### src/rtl/mem_arbiter_if.sv
// mem_arbiter_if: one request/acknowledge memory channel.
//
// Handshake: the requester raises rq with rw/adr/dw and holds all four stable
// until it sees ak. ak is a single-cycle pulse; err and dr are valid only
// while ak is high. rq still high in the cycle after ak is a new request.
//
// Signals:
//   rq   request level (requester -> responder)
//   rw   direction, 1 = write, 0 = read
//   adr  20-bit word address
//   dw   16-bit write data
//   ak   one-cycle acknowledge (responder -> requester)
//   err  error flag, valid with ak
//   dr   16-bit read data, valid with ak
//
// Modports: master = requester side, slave = responder side.
interface mem_arbiter_if;
  logic        rq;
  logic        rw;
  logic [19:0] adr;
  logic [15:0] dw;
  logic        ak;
  logic        err;
  logic [15:0] dr;

  modport master (output rq, rw, adr, dw, input ak, err, dr);
  modport slave  (input rq, rw, adr, dw, output ak, err, dr);
endinterface

### src/rtl/mem_arbiter.sv
// mem_arbiter: shares one downstream memory channel between the fetch unit (f)
// and the execute unit (x). One transaction is in flight at a time. X has
// priority; after MAXX consecutive X grants with F waiting, F is served next.
// A watchdog aborts a downstream access not acknowledged within TMO cycles
// (TMO = 0 disables it) and returns err = 1, dr = 16'hFFFF.
//
// Ports:
//   clk        clock, rising edge
//   rst        synchronous active-high reset
//   f          fetch channel (slave side)
//   x          execute channel (slave side)
//   mem        downstream channel (master side); rq/rw/adr/dw are registered
//   dbg_state  current FSM state (0 IDLE, 1 BUSY, 2 RESP)
module mem_arbiter #(
  parameter int unsigned MAXX = 4,
  parameter int unsigned TMO  = 255
) (
  input  logic                 clk,
  input  logic                 rst,
  mem_arbiter_if.slave         f,
  mem_arbiter_if.slave         x,
  mem_arbiter_if.master        mem,
  output logic [1:0]           dbg_state
);

  typedef enum logic [1:0] {
    IDLE = 2'd0,
    BUSY = 2'd1,
    RESP = 2'd2
  } state_t;

  localparam logic [3:0] MAXX4   = 4'(MAXX);
  localparam logic [7:0] TMO_M1  = 8'(TMO - 1);
  localparam bit         WDOG_EN = (TMO != 0);

  state_t      state_q, state_d;
  logic        owner_x_q;   // 1: current transaction belongs to x
  logic [3:0]  xcnt_q;      // consecutive x grants while f was waiting
  logic [7:0]  wcnt_q;      // cycles spent in BUSY without mem.ak
  logic        err_q;       // last completion was a watchdog abort
  logic        rq_q;
  logic        rw_q;
  logic [19:0] adr_q;
  logic [15:0] dw_q;
  logic [15:0] f_dr_q;
  logic [15:0] x_dr_q;

  logic        grant_x;
  logic        grant_f;
  logic        tmo_hit;

  // x wins unless f is waiting and x has already used its quota.
  assign grant_x = x.rq && (!f.rq || (xcnt_q < MAXX4));
  assign grant_f = !grant_x && f.rq;
  assign tmo_hit = WDOG_EN && (wcnt_q == TMO_M1);

  always_ff @(posedge clk) begin
    if (rst) begin
      state_q <= IDLE;
    end else begin
      state_q <= state_d;
    end
  end

  always_comb begin
    state_d = state_q;
    case (state_q)
      IDLE:    if (grant_x || grant_f) state_d = BUSY;
      BUSY:    if (mem.ak || tmo_hit)  state_d = RESP;
      RESP:    state_d = IDLE;
      default: state_d = IDLE;
    endcase
  end

  always_ff @(posedge clk) begin
    if (rst) begin
      owner_x_q <= 1'b0;
      xcnt_q    <= 4'd0;
      wcnt_q    <= 8'd0;
      err_q     <= 1'b0;
      rq_q      <= 1'b0;
      rw_q      <= 1'b0;
      adr_q     <= 20'd0;
      dw_q      <= 16'd0;
      f_dr_q    <= 16'd0;
      x_dr_q    <= 16'd0;
    end else begin
      case (state_q)
        IDLE: begin
          if (grant_x || grant_f) begin
            owner_x_q <= grant_x;
            rq_q      <= 1'b1;
            rw_q      <= grant_x ? x.rw  : f.rw;
            adr_q     <= grant_x ? x.adr : f.adr;
            dw_q      <= grant_x ? x.dw  : f.dw;
            wcnt_q    <= 8'd0;
            // Only x grants that bypass a waiting f count toward starvation.
            if (grant_x && f.rq) begin
              if (xcnt_q != 4'hF) xcnt_q <= xcnt_q + 4'd1;
            end else begin
              xcnt_q <= 4'd0;
            end
          end
        end
        BUSY: begin
          if (mem.ak) begin
            rq_q  <= 1'b0;
            err_q <= 1'b0;
            if (owner_x_q) x_dr_q <= mem.dr;
            else           f_dr_q <= mem.dr;
          end else if (tmo_hit) begin
            rq_q  <= 1'b0;
            err_q <= 1'b1;
            if (owner_x_q) x_dr_q <= 16'hFFFF;
            else           f_dr_q <= 16'hFFFF;
          end else begin
            wcnt_q <= wcnt_q + 8'd1;
          end
        end
        default: ;
      endcase
    end
  end

  // Acknowledges decode straight from RESP so exactly one requester sees a
  // single-cycle pulse; err is gated so it can never accompany a normal ack.
  assign f.ak  = (state_q == RESP) && !owner_x_q;
  assign x.ak  = (state_q == RESP) &&  owner_x_q;
  assign f.err = f.ak && err_q;
  assign x.err = x.ak && err_q;
  assign f.dr  = f_dr_q;
  assign x.dr  = x_dr_q;

  assign mem.rq  = rq_q;
  assign mem.rw  = rw_q;
  assign mem.adr = adr_q;
  assign mem.dw  = dw_q;

  assign dbg_state = state_q;

endmodule
### src/flat_wrapper.sv
// flat-port wrapper written by rule: the top's interface ports become plain ports
module mem_arbiter_flat 
#(
  parameter int unsigned MAXX = 4,
  parameter int unsigned TMO  = 255
)
  (clk, rst, dbg_state, f_rq, f_rw, f_adr, f_dw, f_ak, f_err, f_dr, x_rq, x_rw, x_adr, x_dw, x_ak, x_err, x_dr, mem_rq, mem_rw, mem_adr, mem_dw, mem_ak, mem_err, mem_dr);
  mem_arbiter_if f_i ();
  mem_arbiter_if x_i ();
  mem_arbiter_if mem_i ();
  input  logic clk;
  input  logic rst;
  output logic [1:0] dbg_state;
  input wire logic [$bits(f_i.rq)-1:0] f_rq;
  input wire logic [$bits(f_i.rw)-1:0] f_rw;
  input wire logic [$bits(f_i.adr)-1:0] f_adr;
  input wire logic [$bits(f_i.dw)-1:0] f_dw;
  output wire logic [$bits(f_i.ak)-1:0] f_ak;
  output wire logic [$bits(f_i.err)-1:0] f_err;
  output wire logic [$bits(f_i.dr)-1:0] f_dr;
  input wire logic [$bits(x_i.rq)-1:0] x_rq;
  input wire logic [$bits(x_i.rw)-1:0] x_rw;
  input wire logic [$bits(x_i.adr)-1:0] x_adr;
  input wire logic [$bits(x_i.dw)-1:0] x_dw;
  output wire logic [$bits(x_i.ak)-1:0] x_ak;
  output wire logic [$bits(x_i.err)-1:0] x_err;
  output wire logic [$bits(x_i.dr)-1:0] x_dr;
  output wire logic [$bits(mem_i.rq)-1:0] mem_rq;
  output wire logic [$bits(mem_i.rw)-1:0] mem_rw;
  output wire logic [$bits(mem_i.adr)-1:0] mem_adr;
  output wire logic [$bits(mem_i.dw)-1:0] mem_dw;
  input wire logic [$bits(mem_i.ak)-1:0] mem_ak;
  input wire logic [$bits(mem_i.err)-1:0] mem_err;
  input wire logic [$bits(mem_i.dr)-1:0] mem_dr;
  assign f_i.rq = f_rq;
  assign f_i.rw = f_rw;
  assign f_i.adr = f_adr;
  assign f_i.dw = f_dw;
  assign f_ak = f_i.ak;
  assign f_err = f_i.err;
  assign f_dr = f_i.dr;
  assign x_i.rq = x_rq;
  assign x_i.rw = x_rw;
  assign x_i.adr = x_adr;
  assign x_i.dw = x_dw;
  assign x_ak = x_i.ak;
  assign x_err = x_i.err;
  assign x_dr = x_i.dr;
  assign mem_rq = mem_i.rq;
  assign mem_rw = mem_i.rw;
  assign mem_adr = mem_i.adr;
  assign mem_dw = mem_i.dw;
  assign mem_i.ak = mem_ak;
  assign mem_i.err = mem_err;
  assign mem_i.dr = mem_dr;
  mem_arbiter #(.MAXX(MAXX), .TMO(TMO)) u_core (.clk(clk), .rst(rst), .f(f_i), .x(x_i), .mem(mem_i), .dbg_state(dbg_state));
endmodule
### config.mk
export PLATFORM = asap7
export DESIGN_NAME = mem_arbiter_flat
export DESIGN_NICKNAME = d
export VERILOG_FILES = /design/src/rtl/mem_arbiter_if.sv /design/src/rtl/mem_arbiter.sv /design/src/flat_wrapper.sv
export SDC_FILE = /design/constraint.sdc
export NUM_CORES = 1
export LEC_CHECK = 0
export ABC_CLOCK_PERIOD_IN_PS = 250
export BUFFER_PORTS_ARGS = -buffer_cell BUFx4_ASAP7_75t_R
export CORE_ASPECT_RATIO = 1.5
export CORE_MARGIN = 1
export CORE_UTILIZATION = 30
export CORNER = TC
export CTS_CLUSTER_DIAMETER = 50
export DETAILED_ROUTE_END_ITERATION = 12
export PLACE_DENSITY_LB_ADDON = 0.25
export SETUP_SLACK_MARGIN = 20.0
export SYNTH_ARGS = -nofsm -noshare
export SYNTH_HDL_FRONTEND = slang
export SYNTH_SLANG_ARGS = --single-unit
### constraint.sdc
# times in ps, capacitances in fF
create_clock -name clk -period 250 [get_ports clk]
set_input_delay 12.5 -clock clk [delete_from_list [all_inputs] [get_ports clk]]
set_output_delay 12.5 -clock clk [all_outputs]
set_load 2 [all_outputs]
==> results of run 1 <==
==> per-layer routing <==
metal / vias up / part of all wire, %
M7: - / 0
M6: 0 / 0
M5: 0 / 4.1
M4: 70 / 9.7
M3: 279 / 49
M2: 2598 / 38
M1: 2052 / -
==> worst max path at each step <==
stage	slack, ps	endpoint	start	depth (start not counted)
CTS	4	u_core.x.dr[11]$_SDFFE_PP0P_	u_core.wcnt_q[2]$_SDFFE_PP0P_	5
floorplan	1	u_core.f.dr[10]$_SDFFE_PP0P_	u_core.wcnt_q[3]$_SDFFE_PP0P_	6
global placement	2	u_core.f.dr[7]$_SDFFE_PP0P_	u_core.wcnt_q[3]$_SDFFE_PP0P_	5
global route	-4	x_err	u_core.dbg_state[1]$_SDFFE_PP0P_	6
finish	3	u_core.x.dr[11]$_SDFFE_PP0P_	u_core.wcnt_q[4]$_SDFFE_PP0P_	5
detailed placement	-2	u_core.f.dr[12]$_SDFFE_PP0P_	u_core.wcnt_q[1]$_SDFFE_PP0P_	5
==> cell type report <==
type,count,share of cell area [%]
Sequential cell,85,27.99
Timing Repair Buffer,240,27.69
Tap cell,128,4.210
Clock buffer,12,1.431
Clock inverter,4,0.4276
Inverter,86,4.309
Multi-Input combinational cell,290,33.94
==> cell usage after synthesis, drive strengths merged (2+ instances only) <==
library cell	count	area, um2
AOI21	3	0.3499
OA22	30	4.374
OR4	4	0.4082
OR3	46	4.024
OA211	38	4.432
BUF	29	2.333
OA21	8	0.8165
NAND2	4	0.3499
OR2	3	0.2624
AND3	12	1.079
XOR2	2	0.3208
DFFHQN	85	24.79
NOR2	31	2.712
OAI21	4	0.4666
AO21	9	0.7873
AND5	2	0.4082
AND2	86	7.523
INV	86	3.791
OR5	2	0.2333
AND4	2	0.2041
==> worst max-delay path, cell delays in order, from the launching register on <==
cell and delay [ps]:
DFFHQNx1 74, NOR3x2 19, AND5x2 41, OA21x2 31, AND3x4 40, OA22x2 28
==> state kept, by name, indices dropped and copies added, names as in the netlist <==
register and cells:
u_core.mem.adr 20, u_core.mem.rq 1, u_core.f.dr 16, u_core.xcnt_q 3, u_core.x.dr 16, u_core.owner_x_q 1, u_core.wcnt_q 8, u_core.dbg_state 2
u_core.err_q 1, u_core.mem.rw 1, u_core.mem.dw 16
==> kinds of logic (layout without fill, tap and decap cells) <==
group           after synthesis  in the layout
compound gates               95             95
xor+xnor                      2              2
buf+inv                     115            342
flops                        85             85
simple gates                193            193
==> stage by stage <==
stage          hold slack, ps  area, um2   power, W
6_report                4.362      88.66   0.001000
5_1_grt                0.3849      88.66   0.001032
4_1_cts                 1.784      86.31  0.0009851
3_5_place_dp            48.76      81.08  0.0007359
3_3_place_gp            48.45      81.08  0.0007352
2_1_floorplan           23.59      60.64  0.0006276
==> what timing repair did <==
item                                    CTS  global route
setup buffers                             7             8
resized for setup                        14            23
pin swaps                                12            36
endpoints found under the setup margin   82            73
gates cloned                              1             5
endpoints found under the hold margin    33             0
hold buffers                             32             0
==> power by group through the flow <==
| stage | combinational, W | clock, W | sequential, W |
|---|---|---|---|
| 2_1_floorplan | 0.000154 | 0 | 0.000473 |
| 3_3_place_gp | 0.000261 | 0 | 0.000474 |
| 3_5_place_dp | 0.000261 | 0 | 0.000474 |
| 4_1_cts | 0.000277 | 0.000251 | 0.000456 |
| 5_1_grt | 0.000313 | 0.000261 | 0.000458 |
| 6_report | 0.000300 | 0.000243 | 0.000456 |
==> metrics, run 1 <==
run status=finished clean; Synth Register Bits=85; all-layer global routing usage=7.059%; Mapped Cells=490; switching share of total power=27.65%; Crit Reg-Reg Endpoint=u_core.x.dr[11]$_SDFFE_PP0P_; Die Y=19.38 um; CP arrival=300 ps; TritonCTS buffer count=9; Worst Hold Class=primary input to flip-flop; Fin. Hold Viols=0; crit path kind=flip-flop to flip-flop; power share of the combinational group=30.0%; drt drc=0; Reg2Reg Setup Slack=3 ps; Simple-Gate Fraction of Synth Area=28.97%; Pins Over Slew Limit=0; Non-Filler Instances=845; register area=24.82 um2; Mapped Area=60.39 um2; Root Driver=BUFx4; routing usage on M4=2.920%; hold_sp=f_rq; DP HPWL=1146 um; CP Max Fanout=15; Internal Power=0.0007234 W; leak pwr=89.02 nW; ys async rst share=0%; skew final=4.629 ps; CTS Buffer Depth=2; TNS Setup=0 ps; Compound-Gate Fraction of Synth Area=19.31%; worst path required time=303 ps; Worst-Margin Slew=130.1 ps; via/cell ratio=5.916; xor/xnor share of the synthesized area=0.5311%; Routed M2 length=593 um; unique cell type count in the Yosys netlist=28; post-synthesis sequential area ratio=41.04%; clock share of power=24.3%; GPL Wtd Cong=0.5714; Rows=64; die span in x=13.58 um; maxcap violations=0; io pins=172; Synth Net Count=586; die area=263.2 um2; Nets=808; dpl ws=-2.429 ps; final core utilization=44.40%; adder-cell share of the synthesized area=0%; Hold Path Depth=3; DR vias=4999; average wire per standard cell=1.864 um; Core ar.=199.7 um2; Rel. slew slack=59.34%; M3 WL=764 um; PwrDens=11280 nW/um2; M2 GRT Util=14.40%; starting density of the core=30.24%; yosys warns=1; Placed Cells incl. Taps=776; diodes inserted=0; DRT Wirelength=1575 um; CTS tree=built; pin count of the biggest net entering global routing=40; net switching power=0.0002765 W; fin worst setup slack=2.854 ps; antenna-violating nets left=0; prevailing post-synth register cell=DFFHQNx1; sequential cell fraction of total power=45.6%; reg-to-reg critical path startpoint=u_core.wcnt_q[4]$_SDFFE_PP0P_; largest family of logic cells by synthesized area=simple AND/OR/NAND/NOR gates; Worst Hold End=u_core.xcnt_q[1]$_SDFFE_PP0P_; Register-to-Register Path Depth=5; worst skew pair latency=65 ps; final period utilization=98.86%; TritonRoute pass-1 iters=2; CP endpoint kind=flip-flop; first-pass GRT wire length=2367 um; busiest metal layer after global routing=M3; WL M4=152 um; Filler cells=1021; M3 usage=14.40%; fmax=4.046 GHz; Final setup violation count=0; crit path launch type=flip-flop; IO buf count=170; RSZ-0062 raised after global routing=true; vias in the first global route=4936; syn avg cell area=0.1232 um2; fraction of layout cells with a size suffix above 1=60.53%; fin crit period=247.1 ps; most frequent cells in the layout=BUFx4, INVx1, AND2x2; initial DRC count=71; # H-tree levels=3; area of the multi-input gates=30.09 um2; Worst-path clk slew=27 ps; commonest non-fill, non-tap cell in the layout=BUFx4; Peak VDD IR=3.270 mV; Area Overhead vs Synth=46.81%; clk sinks=85; global route overflow=0
Note: power is estimated with default switching activity, not from simulation.
==> run 2: changes to the inputs <==
--- a/config.mk
+++ b/config.mk
@@ -13,7 +13,9 @@
 export CORNER = TC
 export CTS_CLUSTER_DIAMETER = 50
 export DETAILED_ROUTE_END_ITERATION = 12
+export GPL_TIMING_DRIVEN = 1
 export PLACE_DENSITY_LB_ADDON = 0.25
+export REMOVE_ABC_BUFFERS = 1
 export SETUP_SLACK_MARGIN = 20.0
 export SYNTH_ARGS = -nofsm -noshare
 export SYNTH_HDL_FRONTEND = slang
==> metrics, run 2 (same netlist as run 1, synthesis figures left out) <==
Die Y=19.38 um (unchanged); IO buf count=170 (unchanged); fin worst setup slack=-0.9402 ps (-3.794 ps); CP top delay family=buffers and inverters; max reg flops=20 (unchanged); starting density of the core=30.24% (unchanged); clk sinks=85 (unchanged); area of the multi-input gates=30.33 um2 (+0.78%); Root Driver=BUFx4; skew final=4.620 ps (-0.009170 ps); CP cell instances=BUFx3, NOR3x2, AND5x2, BUFx3, OA21x2, BUFx6f, OA21x2, OA21x2; register area=24.79 um2 (-0.12%); commonest non-fill, non-tap cell in the layout=BUFx4; fin crit period=250.9 ps (+3.794 ps); global route overflow=0 (unchanged); Crit path top cell by count=OA21x2; TritonRoute pass-1 iters=3 (+1); Filler cells=1023 (+0.20%); fmax=3.985 GHz (-1.5%); M3 WL=726 um (-5.0%); leak pwr=89.84 nW (+0.93%); Hold Path Depth=4 (+1); Core ar.=199.7 um2 (unchanged); Register-to-Register Path Depth=8 (+3); most frequent cells in the layout=BUFx4, AND2x2, DFFHQNx1; diodes inserted=0 (unchanged); WL M4=183 um (+20%); first-pass GRT wire length=2434 um (+2.8%); initial DRC count=59 (-17%); final period utilization=100.4% (+1.5 points); cell area after layout=88.85 um2 (+0.21%); via/cell ratio=5.855 (-1.0%); PwrDens=11840 nW/um2 (+5.0%); Routed M2 length=572 um (-3.5%); DRT Wirelength=1539 um (-2.3%); run status=complete, but fails checks; CP bufs+invs=3 (+3); die area=263.2 um2 (unchanged); io pins=172 (unchanged); CTS tree=built; critical path depth=8 (+3); crit path launch type=flip-flop; Fin. Hold Viols=0 (unchanged); CP endpoint kind=flip-flop; Worst-Margin Slew=143.8 ps (+13.67 ps); failing checks=setup timing; Placed Cells incl. Taps=779 (+0.39%); maxcap violations=0 (unchanged); Rel. slew slack=55.07% (-4.3 points); pin count of the biggest net entering global routing=39 (-2.5%); CP Max Fanout=4 (-11); Worst Hold Class=primary input to flip-flop; CP max-delay cell=DFFHQNx1; Pins Over Slew Limit=0 (unchanged); crit path kind=flip-flop to flip-flop; CP arrival=306 ps (+5 ps); Final setup violation count=6 (+6); CTS Buffer Depth=2 (unchanged); GPL Wtd Cong=0.5505 (-3.7%); max incr delay on CP=58 ps (-16 ps); fraction of layout cells with a size suffix above 1=60.56% (about the same); vias in the first global route=5048 (+2.3%); average wire per standard cell=1.815 um (-2.6%); placed inst area=81.24 um2 (+0.20%); TNS Setup=-2.349 ps (-2.349 ps); drt drc=0 (unchanged); RSZ-0062 raised after global routing=true; Rows=64 (unchanged); die span in x=13.58 um (unchanged); Peak VDD IR=2.865 mV (-12%); Nets=811 (+0.37%); # H-tree levels=3 (unchanged); worst skew pair latency=65 ps (about the same); Non-Filler Instances=848 (+0.36%); antenna-violating nets left=0 (unchanged); Worst-path clk slew=27 ps (about the same); DP HPWL=1131 um (-1.3%); worst path required time=305 ps (about the same); all-layer global routing usage=7.209% (+0.15 points); TritonCTS buffer count=9 (unchanged); Area Overhead vs Synth=47.13%; DR vias=4965 (-0.68%)
==> run 2: through the flow <==
step           hold slack, ps  total power (W)  setup slack, ps  utilization, %
2_1_floorplan           7.209        0.0006154           -66.36               -
3_3_place_gp            48.61        0.0007343           -7.881           40.68
3_5_place_dp            48.65        0.0007356           -10.66           40.68
4_1_cts                 1.473         0.001058           0.3781           44.14
5_1_grt                 1.347         0.001085           -6.166           44.49
6_report                3.595         0.001052          -0.9402           44.49
==> run 2: cell type report <==
cell class	count	area share (%)
tap	128	4.201
timing repair buffer	241	26.90
inverter	86	4.316
multi-input combinational	292	34.13
sequential	85	27.90
clock inverter	4	0.4595
clock buffer	12	2.100
==> run 2: final timing paths <==
kind	startpoint	end	slack, ps
setup / recovery	u_core.wcnt_q[3]$_SDFFE_PP0P_	u_core.wcnt_q[1]$_SDFFE_PP0P_	-0.9
hold reg to reg	u_core.err_q$_SDFFE_PP0P_	u_core.err_q$_SDFFE_PP0P_	71
setup reg to reg	u_core.wcnt_q[3]$_SDFFE_PP0P_	u_core.wcnt_q[1]$_SDFFE_PP0P_	-0.9
hold / removal	mem_ak	u_core.err_q$_SDFFE_PP0P_	4
==> run 2: per-layer routing <==
| metal | global-route usage [%] | share of wire [%] | up-vias |
|---|---|---|---|
| M3 | 14.58 | 47 | 290 |
| M7 | 0 | 0 | - |
| M4 | 4.288 | 12 | 70 |
| M5 | 2.024 | 3.6 | 0 |
| M2 | 14.35 | 37 | 2543 |
| M1 | - | - | 2062 |
| M6 | 0 | 0 | 0 |
==> run 2: power by group <==
part | switching, W | internal, W | total (W)
Sequential | 0.0000128 | 0.000444 | 0.000456
Clock | 0.000155 | 0.000158 | 0.000313
Combinational | 0.000114 | 0.000168 | 0.000283
==> run 2: worst reg2reg max path, stage delays in order, from the launching register on <==
cell and delay [ps]:
DFFHQNx1 58, BUFx3 26, NOR3x2 14, AND5x2 39, BUFx3 19, OA21x2 24
BUFx6f 20, OA21x2 21, OA21x2 20
==> run 2: what timing repair did <==
| item | in CTS | in global routing |
|---|---|---|
| pin swaps | 44 | 48 |
| gates cloned | 3 | 0 |
| resized for setup | 13 | 10 |
| endpoints found under the hold margin | 33 | 0 |
| setup endpoints to repair | 81 | 82 |
| hold buffers | 32 | 0 |
| setup buffers | 14 | 4 |
==> run 3: changes to the inputs <==
--- a/config.mk
+++ b/config.mk
@@ -5,7 +5,7 @@
 export SDC_FILE = /design/constraint.sdc
 export NUM_CORES = 1
 export LEC_CHECK = 0
-export ABC_CLOCK_PERIOD_IN_PS = 250
+export ABC_CLOCK_PERIOD_IN_PS = 260
 export BUFFER_PORTS_ARGS = -buffer_cell BUFx4_ASAP7_75t_R
 export CORE_ASPECT_RATIO = 1.5
 export CORE_MARGIN = 1
@@ -14,7 +14,7 @@
 export CTS_CLUSTER_DIAMETER = 50
 export DETAILED_ROUTE_END_ITERATION = 12
 export GPL_TIMING_DRIVEN = 1
-export PLACE_DENSITY_LB_ADDON = 0.25
+export PLACE_DENSITY_LB_ADDON = 0.08
 export REMOVE_ABC_BUFFERS = 1
 export SETUP_SLACK_MARGIN = 20.0
 export SYNTH_ARGS = -nofsm -noshare
==> constraint.sdc (replaced) <==
# times in ps, capacitances in fF
create_clock -name clk -period 260 [get_ports clk]
set_input_delay 13 -clock clk [delete_from_list [all_inputs] [get_ports clk]]
set_output_delay 13 -clock clk [all_outputs]
set_load 2 [all_outputs]
==> metrics, run 3 (same netlist as run 1, synthesis figures left out) <==
dpl ws=-4.609 ps (+6.051 ps); vias in the first global route=5104 (+1.1%); most frequent cells in the layout=BUFx4, AND2x2, DFFHQNx1; Worst-path clk slew=29 ps (about the same); DRT Wirelength=1611 um (+4.7%); Worst Hold End=u_core.xcnt_q[1]$_SDFFE_PP0P_; Core ar.=199.7 um2 (unchanged); fraction of layout cells with a size suffix above 1=61.10% (+0.54 points); fin worst setup slack=1.725 ps (+2.666 ps); leak pwr=91.32 nW (+1.6%); global route overflow=0 (unchanged); drt drc=0 (unchanged); skew final=4.857 ps (+0.2373 ps); first-pass GRT wire length=2433 um (about the same); Reg2Reg Setup Slack=2 ps (+3 ps); die span in x=13.58 um (unchanged); Area Overhead vs Synth=49.06%; maxcap violations=0 (unchanged); hold_sp=f_rq; worst skew pair latency=66 ps (about the same); reg-to-reg critical path startpoint=u_core.wcnt_q[4]$_SDFFE_PP0P_; TritonCTS buffer count=9 (unchanged); die area=263.2 um2 (unchanged); Rows=64 (unchanged); worst path required time=310 ps (+6 ps); final period utilization=99.34% (-1.0 points); CP bufs+invs=1 (-2); RSZ-0062 raised after global routing=true; Fin. Hold Viols=0 (unchanged); CTS Buffer Depth=2 (unchanged); commonest non-fill, non-tap cell in the layout=BUFx4; CTS tree=built; Filler cells=1096 (+7.1%); crit path kind=flip-flop to flip-flop; DP HPWL=1117 um (-1.2%); Die Y=19.38 um (unchanged); PwrDens=11400 nW/um2 (-3.7%); cell area after layout=90.02 um2 (+1.3%); CP max-delay cell=DFFHQNx1; placed inst area=81.04 um2 (-0.25%); Final Power=0.001026 W (-2.4%); starting density of the core=30.24% (unchanged); Min Hold Slack=5.279 ps (+1.684 ps); Peak VDD IR=3.784 mV (+32%); Hold Path Depth=3 (-1); Root Driver=BUFx4; Pins Over Slew Limit=0 (unchanged); Nets=821 (+1.2%); Crit Reg-Reg Endpoint=u_core.wcnt_q[7]$_SDFFE_PP0P_; CP cell instances=BUFx3, OR5x1, OR2x2, OR4x1, AOI21x1; all-layer global routing usage=7.327% (+0.12 points); fin crit period=258.3 ps (+7.334 ps); # H-tree levels=3 (unchanged); fmax=3.872 GHz (-2.8%); TritonRoute pass-1 iters=4 (+1); via/cell ratio=5.786 (-1.2%); GPL Wtd Cong=0.5431 (-1.3%); IO buf count=170 (unchanged); DR vias=4964 (-0.020%); crit path launch type=flip-flop; Worst-Margin Slew=153.0 ps (+9.244 ps); run status=finished clean; Placed Cells incl. Taps=778 (-0.13%); antenna-violating nets left=0 (unchanged); Non-Filler Instances=858 (+1.2%); Rel. slew slack=52.18% (-2.9 points); clk sinks=85 (unchanged); CP endpoint kind=flip-flop; max incr delay on CP=72 ps (+14 ps); CP Max Fanout=4 (unchanged); io pins=172 (unchanged); max reg flops=20 (unchanged); average wire per standard cell=1.878 um (+3.5%); CP arrival=309 ps (+3 ps); initial DRC count=86 (+46%); pin count of the biggest net entering global routing=37 (-5.1%); Final setup violation count=0 (-6); diodes inserted=0 (unchanged); Register-to-Register Path Depth=5 (-3); Worst Hold Class=primary input to flip-flop; CP top delay family=simple AND/OR/NAND/NOR gates
[run 3: layout make-up]
cell class | count | area (um2) | share of cell area [%]
multi-input cells | 293 | 30.46 | 33.84
repair buffers | 250 | 24.87 | 27.63
flip-flops and latches | 85 | 24.80 | 27.55
inverters | 86 | 3.849 | 4.276
well taps | 128 | 3.732 | 4.146
clock buffers | 12 | 1.910 | 2.122
clock inverters | 4 | 0.3937 | 0.4373
[run 3: repair_timing]
action	4_1_cts	5_1_grt
hold endpoints to repair	33	0
resized for setup	13	23
hold buffers	33	0
setup buffers	13	9
pin swaps	42	29
endpoints found under the setup margin	82	75
gates cloned	3	6
[run 3: worst max path at each step]
stage | cells after the start | start | end | slack [ps]
finish | 5 | u_core.wcnt_q[4]$_SDFFE_PP0P_ | u_core.wcnt_q[7]$_SDFFE_PP0P_ | 2
global route | 5 | u_core.wcnt_q[2]$_SDFFE_PP0P_ | u_core.wcnt_q[7]$_SDFFE_PP0P_ | -3
CTS | 5 | u_core.wcnt_q[2]$_SDFFE_PP0P_ | u_core.wcnt_q[6]$_SDFFE_PP0P_ | 3
detailed placement | 5 | u_core.wcnt_q[4]$_SDFFE_PP0P_ | u_core.x.dr[11]$_SDFFE_PP0P_ | -5
global placement | 5 | u_core.wcnt_q[3]$_SDFFE_PP0P_ | u_core.x.dr[12]$_SDFFE_PP0P_ | -2
floorplan | 5 | u_core.dbg_state[0]$_SDFFE_PP0P_ | u_core.wcnt_q[4]$_SDFFE_PP0P_ | -56
[run 3: metrics by stage]
step,TNS [ps],util [%]
after CTS,0,44.03
after global placement,-20.99,40.58
after detailed placement,-83.19,40.58
final,0,45.08
after global routing,-7.531,45.08
after floorplan,-587.9,-
[run 3: metal layers]
metal | wire (um) | global-route usage, % | up-vias | share of wire (%)
M7 | 0 | 0 | - | 0
M6 | 0 | 0 | 0 | 0
M5 | 74 | 2.530 | 0 | 4.6
M4 | 168 | 3.919 | 83 | 10
M3 | 796 | 15.37 | 267 | 49
M2 | 571 | 13.89 | 2530 | 35
M1 | - | - | 2084 | -
[run 3: worst register-to-register path: cells and delay by family (launching register included)]
| family | cells | stage delay [ps] |
|---|---|---|
| AO/OA/AOI/OAI | 1 | 13 |
| flip-flops | 1 | 72 |
| buffers and inverters | 1 | 29 |
| AND/OR/NAND/NOR | 3 | 129 |
[run 3: where the power goes]
part	switching, W	internal (W)	total [W]
clock	0.000147	0.000155	0.000302
combinational	0.000114	0.000171	0.000285
sequential	0.0000128	0.000427	0.000439
